--- config.mk ---
export PLATFORM = ihp-sg13g2
export DESIGN_NAME = ctrl_pipe_unit
export DESIGN_NICKNAME = d
export VERILOG_FILES = /design/src/rtl/ctrl_pipe_unit.sv
export SDC_FILE = /design/constraint.sdc
export NUM_CORES = 1
export LEC_CHECK = 0
export BUFFER_PORTS_ARGS = -buffer_cell sg13g2_buf_2
export CAP_MARGIN = 10
export CORE_UTILIZATION = 50
export CTS_BUF_LIST = sg13g2_buf_8
export CTS_CLUSTER_DIAMETER = 100
export CTS_CLUSTER_SIZE = 4
export DETAILED_ROUTE_END_ITERATION = 8
export PLACE_DENSITY = 0.77
export SLEW_MARGIN = 20
export SYNTH_ARGS = -nofsm -noshare
export SYNTH_HDL_FRONTEND = slang
export SYNTH_SLANG_ARGS = --single-unit
--- constraint.sdc ---
create_clock -name clk -period 2.6 [get_ports clk]
set_input_delay 0.52 -clock clk [delete_from_list [all_inputs] [get_ports clk]]
set_output_delay 0.52 -clock clk [all_outputs]
set_load 0.01 [all_outputs]
--- src/rtl/ctrl_pipe_unit.sv ---
// ID/EX control-decode register for the LEGv8-style pipeline: decodes opcode[31:21]
// into the registered control bundle and sequences multi-cycle MUL issue.
module ctrl_pipe_unit #(
  parameter int MUL_LAT        = 4,
  parameter int ILLEGAL_BUBBLE = 1
) (
  input  logic        clk,
  input  logic        reset,
  input  logic        instr_valid,
  input  logic [10:0] opcode,
  input  logic        stall_in,
  input  logic        flush_in,
  output logic [17:0] ctrl,
  output logic        ctrl_valid,
  output logic        busy,
  output logic        illegal
);

  typedef enum logic {IDLE, MULBUSY} state_t;

  localparam logic [3:0] CNT_LOAD  = 4'(MUL_LAT - 1);
  localparam bit         MUL_MULTI = (MUL_LAT > 1);
  localparam bit         ILL_VLD   = (ILLEGAL_BUBBLE == 0);

  // Bundle layout, MSB first:
  // Reg2Loc RegWrite ALUSrc ALUOp[2:0] MemWrite MemRead MemToReg SetFlags
  // CBZ BL BLT BR B ImmSel[1:0] MulStart
  function automatic logic [18:0] decode(input logic [10:0] op);
    logic [18:0] r;
    r = '0;
    casez (op)
      11'b1001000100?: r = {1'b1, 18'b0_1_1_010_0_0_0_0_0_0_0_0_0_00_0}; // ADDI
      11'b10101011000: r = {1'b1, 18'b0_1_0_010_0_0_0_1_0_0_0_0_0_00_0}; // ADDS
      11'b11101011000: r = {1'b1, 18'b0_1_0_011_0_0_0_1_0_0_0_0_0_00_0}; // SUBS
      11'b11111000010: r = {1'b1, 18'b0_1_1_010_0_1_1_0_0_0_0_0_0_11_0}; // LDUR
      11'b11111000000: r = {1'b1, 18'b1_0_1_010_1_0_0_0_0_0_0_0_0_11_0}; // STUR
      11'b10110100???: r = {1'b1, 18'b1_0_0_000_0_0_0_0_1_0_0_0_0_10_0}; // CBZ
      11'b000101?????: r = {1'b1, 18'b0_0_0_000_0_0_0_0_0_0_0_0_1_01_0}; // B
      11'b100101?????: r = {1'b1, 18'b0_1_0_000_0_0_0_0_0_1_0_0_0_01_0}; // BL
      11'b01010100???: r = {1'b1, 18'b0_0_0_000_0_0_0_0_0_0_1_0_0_10_0}; // B.cond
      11'b11010110000: r = {1'b1, 18'b1_0_0_000_0_0_0_0_0_0_0_1_0_00_0}; // BR
      11'b10011011000: r = {1'b1, 18'b0_1_0_100_0_0_0_0_0_0_0_0_0_00_1}; // MUL
      default:         r = '0;
    endcase
    return r;
  endfunction

  // Stage p0: combinational decode of the presented opcode
  logic [17:0] dec_p0;
  logic        hit_p0;

  always_comb begin
    {hit_p0, dec_p0} = decode(opcode);
  end

  // Stage p1: ID/EX register and MUL sequencer
  state_t      state;
  logic [3:0]  cnt;
  logic [17:0] ctrl_p1;
  logic        vld_p1;
  logic        busy_p1;
  logic        ill_p1;

  always_ff @(posedge clk) begin
    if (reset) begin
      state   <= IDLE;
      cnt     <= '0;
      ctrl_p1 <= '0;
      vld_p1  <= 1'b0;
      busy_p1 <= 1'b0;
      ill_p1  <= 1'b0;
    end else if (flush_in) begin
      state   <= IDLE;
      cnt     <= '0;
      ctrl_p1 <= '0;
      vld_p1  <= 1'b0;
      busy_p1 <= 1'b0;
      ill_p1  <= 1'b0;
    end else if (state == MULBUSY) begin
      ctrl_p1 <= '0;
      vld_p1  <= 1'b0;
      ill_p1  <= 1'b0;
      cnt     <= cnt - 4'd1;
      if (cnt == 4'd1) begin
        state   <= IDLE;
        busy_p1 <= 1'b0;
      end
    end else if (stall_in) begin
      // Held bundle keeps its fields, but MulStart must not fire twice
      ctrl_p1[0] <= 1'b0;
      ill_p1     <= 1'b0;
      busy_p1    <= 1'b0;
    end else begin
      busy_p1 <= 1'b0;
      if (!instr_valid) begin
        ctrl_p1 <= '0;
        vld_p1  <= 1'b0;
        ill_p1  <= 1'b0;
      end else if (hit_p0) begin
        ctrl_p1 <= dec_p0;
        vld_p1  <= 1'b1;
        ill_p1  <= 1'b0;
        if (dec_p0[0] && MUL_MULTI) begin
          state   <= MULBUSY;
          cnt     <= CNT_LOAD;
          busy_p1 <= 1'b1;
        end
      end else begin
        ctrl_p1 <= '0;
        vld_p1  <= ILL_VLD;
        ill_p1  <= 1'b1;
      end
    end
  end

  assign ctrl       = ctrl_p1;
  assign ctrl_valid = vld_p1;
  assign busy       = busy_p1;
  assign illegal    = ill_p1;

endmodule

# Word-level counts from Yosys, hierarchy flattened
# Index checks and enable logic that the tools add are counted.
totals:
  output_inout_bits: 21
  in_bits: 16
  register_bits: 26
  word_cells: 51
  memories: 0
  ramBits: 0
  latch_bits: 0
  romBits: 0
op_classes:
  n_eq_ne: 14
  addsub: 1
  order_cmp: 0
  multipliers: 0
  shifts: 0
  reduce_logical: 8
  n_div: 0
  mux: 19
  n_bitwise: 2
op_table:
  columns: ["op", "n"]
  rows:
  - ["19-bit one-hot mux with 11 select lines", 1]
  - ["11-bit == test (second input constant)", 6]
  - ["18-bit two-way mux", 2]
  - ["4-bit two-way mux", 5]
  - ["1-bit two-way mux", 11]
  - ["10-bit == test (second input constant)", 1]
  - ["8-bit by 7-bit == test with 1-bit output (second input constant)", 1]
  - ["8-bit == test (second input constant)", 1]
  - ["6-bit by 3-bit == test with 1-bit output (second input constant)", 1]
  - ["6-bit == test (second input constant)", 1]
  - ["2-bit nonzero test", 3]
  - ["6-bit OR reduction", 1]
  - ["5-bit OR reduction", 1]
  - ["4-bit by 1-bit == test with 1-bit output (second input constant)", 1]
  - ["2-bit by 1-bit != test with 1-bit output (second input constant)", 2]
  - ["4-bit AND reduction", 1]
  - ["4-bit by 1-bit subtractor with 4-bit output (second input constant)", 1]
  - ["3-bit OR reduction", 1]
  - ["1-bit NOT", 2]
  - ["2-bit OR reduction", 1]

# Logic depth before layout (Yosys ltp)
# Gate-level depths: netlist (run 1).
depth:
  ltp_word: 7
  ltp_mapped: 6

# Least setup slack after synthesis (run 1)
# No wires, ideal clock.
synth_timing:
  kind: "input port to flip-flop"
  start: "input opcode[8]"
  end: "register cnt[2]"
  slack_ns: 1.293
  setup_ns: 0.124
  path_stages: 6
  n_path_buf: 0
  t_required_ns: 2.476
  arrival_ns: 1.183
  cell_sequence: "nand3b_1 nor2_2 nand3_1 nor2b_1 o21ai_1 a21oi_1"
synth_via:
  elab_chain_cells: 4
synth_lines:
  columns: ["element", "line_no", "rtl"]
  rows:
  - ["start, declared", "10", "input logic [10:0] opcode,"]
  - ["11-bit == test (tied with other cells)", "31", "casez (op)"]
  - ["19-bit one-hot mux with 11 select lines *", "31", null]
  - ["2-bit nonzero test (no line)", null, null]
  - ["4-bit AND reduction (no line) *", null, null]
  - ["end signal, assigned", "83", "cnt <= cnt - 4'd1;"]
  - ["end, declared", "58", "logic [3:0] cnt;"]
# Mark *: on every way between the ends. The rest lies on a longest branch, timed or not.
# A chain may end at the register's enable or synchronous reset.

# Worst setup path after layout (run 1)
# Same ends and word-level chain as after synthesis.

==> impl_metrics.env, run 1 <==
export IMPL_grt_max_degree=9
export IMPL_yosys_warnings=1
export IMPL_critPathCaptureType="flop"
export IMPL_n_tap_cell=0
export IMPL_setup_worst_path_start_class="primary input"
export IMPL_cts_max_path_buffers=2
export IMPL_netlist_area_um2=2360
export IMPL_leakagePower_nw=103
export IMPL_fin_worst_skew_ns=0.00171
export IMPL_fin_crit_ns=1.40
export IMPL_synth_top_cell_by_area="dfrbpq_1"
export IMPL_portBuffers=36
export IMPL_die_w_um=104
export IMPL_cts_resized=0
export IMPL_powerDensity_nw_per_um2=270
export IMPL_cts_buffers=5
export IMPL_via_count=1201
export IMPL_cts_tree="built"
export IMPL_worst_hold_path_endpoint="ctrl_valid"
export IMPL_antenna_found_initial=0
export IMPL_ir_drop_mv=2.56
export IMPL_worstRegToRegCells=4
export IMPL_syn_inst=151
export IMPL_hold_viol_final=0
export IMPL_dp_final_hpwl_mm=3.78
export IMPL_drtAntennaViolNets=0
export IMPL_clkSinkCount=25
export IMPL_status="finished, final reports clean"
export IMPL_drt_iter0_drc=102
export IMPL_via_per_inst=5.56
export IMPL_gp_congestion=0.494
export IMPL_relSlewSlack_pct=88.0
export IMPL_rrSetupSlack_ns=1.61
export IMPL_cts_setup_buffers=0
export IMPL_nets=231
export IMPL_final_setup_tns_ns=0
export IMPL_ys_ff_latch=25
export IMPL_seq_area_frac_synth_pct=52.0
export IMPL_track_usage_pct=6.33
export IMPL_cts_root_buf="buf_8"
export IMPL_totalWireLength_mm=4.51
export IMPL_die_area_um2=10700
export IMPL_path_clk_slew_ns=0.03
export IMPL_hold_path_cell_count=2
export IMPL_drv_fanout=0
export IMPL_maxCapViolCount=0
export IMPL_r2r_start="state"
export IMPL_synth_top_cell_area_share_pct=52.0
export IMPL_critPathKind="primary input to flop"
export IMPL_route_detailed_drc=0
export IMPL_initial_utilization_pct=53.8
export IMPL_clk_latency_ns=0.14
export IMPL_achievable_frequency_mhz=715
export IMPL_grt_pass1_wl_mm=7.54
export IMPL_critPathArrivalTime_ns=1.42
export IMPL_holdCritPathClass="flop to flop"
export IMPL_avgSynthCellArea_um2=15.6
export IMPL_worst_pin_slew_ns=0.300
export IMPL_slew_violations=0
export IMPL_grt_pass1_vias=1233
export IMPL_rows=17
export IMPL_drive_gt1_share_pct=20.8
export IMPL_diodes=0
export IMPL_cts_hold_buf=0
export IMPL_area_growth_pct=25.7
export IMPL_ys_top_cells_by_area="dfrbpq_1 (52%), nor2_1 (5.5%), a21oi_1 (4.6%), nor2b_1 (3.9%), nand2_1 (3.7%)"
export IMPL_htreeDepth=2
export IMPL_cp_data_required_time_ns=2.62
export IMPL_period_share_pct=53.8
export IMPL_io_pins=37
export IMPL_cp_max_fo=4
export IMPL_setup_viol=0
export IMPL_core_area_um2=4380
export IMPL_overflow=0
export IMPL_rr_endpoint="ctrl[15]"
export IMPL_dr_pass1_iters=4
export IMPL_wl_per_cell_um=20.9
export IMPL_yosysUniqueCellTypes=27
export IMPL_fin_util_pct=67.6
export IMPL_worstHoldStart="ctrl_valid"
export IMPL_fp_dieH_um=104
export IMPL_rsz0062_at_grt="false"
==> synthesized netlist by cell type <==
cell type / number
and2_1: 3
or4_1: 1
nand3_1: 8
a22oi_1: 8
tiehi: 1
nand2b_2: 1
nor3_2: 1
nor2b_1: 10
nor2_1: 18
nand2_1: 12
a21o_1: 2
nor4_1: 3
inv_1: 10
buf_1: 5
buf_2: 1
a221oi_1: 2
buf_4: 1
o21ai_1: 9
nor3_1: 6
and3_1: 1
nand3b_1: 4
nand2b_1: 3
a21oi_1: 12
dfrbpq_1: 25
nor2_2: 1
and4_2: 1
or2_1: 2
==> through the flow <==
stage | hold slack, ns | power (mW) | worst slack (ns) | cell area, um2 | instances
floorplan | 0.287 | 0.549 | 1.29 | 2530 | 175
global placement | 0.290 | 0.565 | 1.06 | 2830 | 208
detailed placement | 0.289 | 0.566 | 1.07 | 2830 | 208
CTS | 0.297 | 0.802 | 1.22 | 2960 | 216
global route | 0.310 | 0.826 | 1.11 | 2960 | 216
finish | 0.293 | 0.798 | 1.20 | 2960 | 216
==> registers in the layout, indices dropped and copies added (netlist names) <==
| register | count |
|---|---|
| state | 1 |
| ctrl_valid | 1 |
| busy | 1 |
| ctrl | 17 |
| cnt | 4 |
| illegal | 1 |
==> report_power, final <==
part / total (mW) / switching, mW / internal [mW]
logic: 0.0398 / 0.0260 / 0.0138
registers: 0.523 / 0.000350 / 0.522
clock network: 0.236 / 0.0904 / 0.145
total: 0.798 / 0.117 / 0.681
==> logic make-up after synthesis <==
| kind of cell | after synthesis | synth area share (%) |
|---|---|---|
| compound gates | 33 | 14.1 |
| buf+inv | 17 | 4.85 |
| flops | 25 | 52.0 |
| other cells | 1 | 0.308 |
| simple gates | 75 | 28.7 |
==> worst max-delay path, stage by stage <==
cell and delay, ns:
buf_2 0.07, nand3b_1 0.21, nor2_2 0.11, nand3_1 0.19, nor2b_1 0.14, o21ai_1 0.10
a21oi_1 0.07
==> cell type report <==
class | count | area [um2]
clock buffers | 5 | 118
inverters | 10 | 54.4
clock inverters | 3 | 16.3
fillers | 224 | 1420
flip-flops and latches | 25 | 1220
repair buffers | 40 | 356
multi-input cells | 108 | 1010
tie cells | 25 | 181
==> worst max-delay path by stage <==
stage | startpoint | endpoint | cells after the start
after detailed placement | opcode[8] | cnt[2] | 7
final | opcode[8] | cnt[2] | 7
after floorplan | opcode[8] | cnt[2] | 6
after global placement | opcode[8] | cnt[2] | 7
after global routing | stall_in | ctrl[16] | 5
after CTS | opcode[8] | cnt[2] | 7
==> metal layers <==
metal   GRT usage [%]  wire length [um]  share of wire (%)  vias to the layer above
Metal2           15.8              2260                 50                      522
Metal1              -                 -                  -                      643
Metal4              0               175                3.9                        2
Metal5              0                 2              0.044                        -
Metal3           10.2              2070                 46                       34
==> layout by cell type (no fill, tap or decap) <==
cell type / n
nand2b_2: 1
buf_1: 4
nand2_1: 12
dfrbpq_1: 25
a221oi_1: 2
a21o_1: 2
nor2_2: 1
and2_1: 3
buf_8: 5
or2_1: 2
nand2b_1: 3
inv_1: 13
nor4_1: 3
nand3_1: 8
nor2b_1: 10
nor2_1: 18
and4_2: 1
or4_1: 1
nor3_1: 6
nand3b_1: 4
tiehi: 25
buf_2: 36
a21oi_1: 12
nor3_2: 1
and3_1: 1
a22oi_1: 8
o21ai_1: 9
Power figures use the tool's default switching activity.
==> inputs of run 2 (changes only) <==
CORE_UTILIZATION = 49   (was 50)
PLACE_DENSITY = 0.79   (was 0.77)
clock period = 1.24 ns   (was 2.6 ns; I/O delays follow)
==> run 2 against run 1 <==
Effect of this change:
- critical endpoint is now illegal
- critical path type unchanged
- non-clock buffer count grew 6
- hold slack gained 0.0048 ns
- sequential power grew 110%
- global-route usage is essentially flat
==> impl_metrics.env, run 2 (same netlist as run 1, synthesis figures left out) <==
export IMPL_nets=237
export IMPL_worst_pin_slew_ns=0.289
export IMPL_relSlewSlack_pct=88.5
export IMPL_drive_gt1_share_pct=20.7
export IMPL_powerDensity_nw_per_um2=559
export IMPL_rsz0062_at_grt="false"
export IMPL_grt_pass1_wl_mm=7.56
export IMPL_cp_max_fo=6
export IMPL_cts_tree="built"
export IMPL_clk_latency_ns=0.14
export IMPL_dp_final_hpwl_mm=3.80
export IMPL_die_area_um2=10900
export IMPL_fin_ws_ns=0.0970
export IMPL_fin_util_pct=68.1
export IMPL_drv_fanout=0
export IMPL_diodes=0
export IMPL_io_pins=37
export IMPL_slew_violations=0
export IMPL_cts_buffers=5
export IMPL_grt_max_degree=9
export IMPL_overflow=0
export IMPL_leakagePower_nw=99.4
export IMPL_clkSinkCount=25
export IMPL_cts_resized=0
export IMPL_wl_per_cell_um=20.6
export IMPL_hold_viol_final=0
export IMPL_cts_max_path_buffers=2
export IMPL_placed_area_um2=2870
export IMPL_via_count=1188
export IMPL_route_detailed_drc=0
export IMPL_post_place_cells=214
export IMPL_drtAntennaViolNets=0
export IMPL_achievable_frequency_mhz=875
export IMPL_final_setup_tns_ns=0
export IMPL_cts_setup_buffers=0
export IMPL_fin_worst_skew_ns=0.00305
export IMPL_antenna_found_initial=0
export IMPL_setup_worst_path_start_class="primary input"
export IMPL_critPathCaptureType="flop"
export IMPL_cts_hold_buf=0
export IMPL_die_w_um=104
export IMPL_final_common_cell="buf_2"
export IMPL_core_area_um2=4410
export IMPL_ir_drop_mv=3.78
export IMPL_cts_root_buf="buf_8"
export IMPL_largest_reg_flops=17
export IMPL_place_ws_ns=-0.0113
export IMPL_portBuffers=36
export IMPL_critPathKind="primary input to flop"
export IMPL_via_per_inst=5.35
export IMPL_n_tap_cell=0
export IMPL_status="finished, final reports clean"
export IMPL_dr_pass1_iters=4
export IMPL_cp_data_required_time_ns=1.26
export IMPL_fp_dieH_um=104
export IMPL_nFillCells=239
export IMPL_final_cell_mix="buf_2 (37), dfrbpq_1 (25), tiehi (25), nor2_1 (18), inv_1 (13)"
export IMPL_track_usage_pct=6.30
export IMPL_area_growth_pct=27.6
export IMPL_fin_cells=222
export IMPL_initial_utilization_pct=53.4
export IMPL_setup_viol=0
export IMPL_rows=17
export IMPL_critPathArrivalTime_ns=1.16
export IMPL_holdCritPathClass="flop to flop"
export IMPL_path_clk_slew_ns=0.03
export IMPL_grt_pass1_vias=1232
export IMPL_maxCapViolCount=0
export IMPL_totalWireLength_mm=4.58
export IMPL_gp_congestion=0.475
export IMPL_drt_iter0_drc=79
export IMPL_period_share_pct=92.2
export IMPL_fin_crit_ns=1.14
export IMPL_htreeDepth=2
export IMPL_final_cell_area_um2=3000
==> run 2: changes by cell type in the layout (fill, tap and decap cells not counted), sizes merged <==
cell / delta
buf: +6
==> run 2: cell type report <==
cell class	count	area [um2]	area share, %
Clock buffer	5	118	3.93
Clock inverter	3	16.3	0.543
Multi-Input combinational cell	108	1010	33.6
Tie cell	25	181	6.04
Sequential cell	25	1220	40.8
Inverter	10	54.4	1.81
Timing Repair Buffer	46	401	13.3
==> run 2: final timing paths <==
| path | start | end | slack (ns) | cells past startpoint |
|---|---|---|---|---|
| max | opcode[5] | illegal | 0.1 | 7 |
| min reg2reg | ctrl[4] | ctrl[4] | 0.30 | 2 |
| max reg2reg | state | ctrl[0] | 0.36 | 4 |
| min | ctrl[4] | ctrl[4] | 0.30 | 2 |
==> run 2: routing by layer <==
metal / vias up / global-route usage, % / wire length, um
Metal5: - / 0 / 0
Metal1: 657 / - / -
Metal4: 0 / 0 / 47
Metal2: 521 / 16.1 / 2500
Metal3: 10 / 9.85 / 2030
==> run 2: power breakdown <==
part	total, mW	internal [mW]	switching (mW)
Clock	0.500	0.305	0.195
Combinational	0.0837	0.0301	0.0535
Sequential	1.10	1.10	0.000737
==> run 2: metrics by stage <==
stage               power, mW  hold slack [ns]
floorplan                1.15            0.287
global placement         1.19            0.286
detailed placement       1.19            0.291
CTS                      1.69            0.301
global route             1.73            0.307
finish                   1.68            0.298
==> run 2: critical path, stage by stage <==
cell and delay, ns:
buf_2 0.07, nor2b_1 0.08, nor2b_1 0.12, o21ai_1 0.12, nand2b_1 0.12, nor4_1 0.26
nor2b_1 0.15
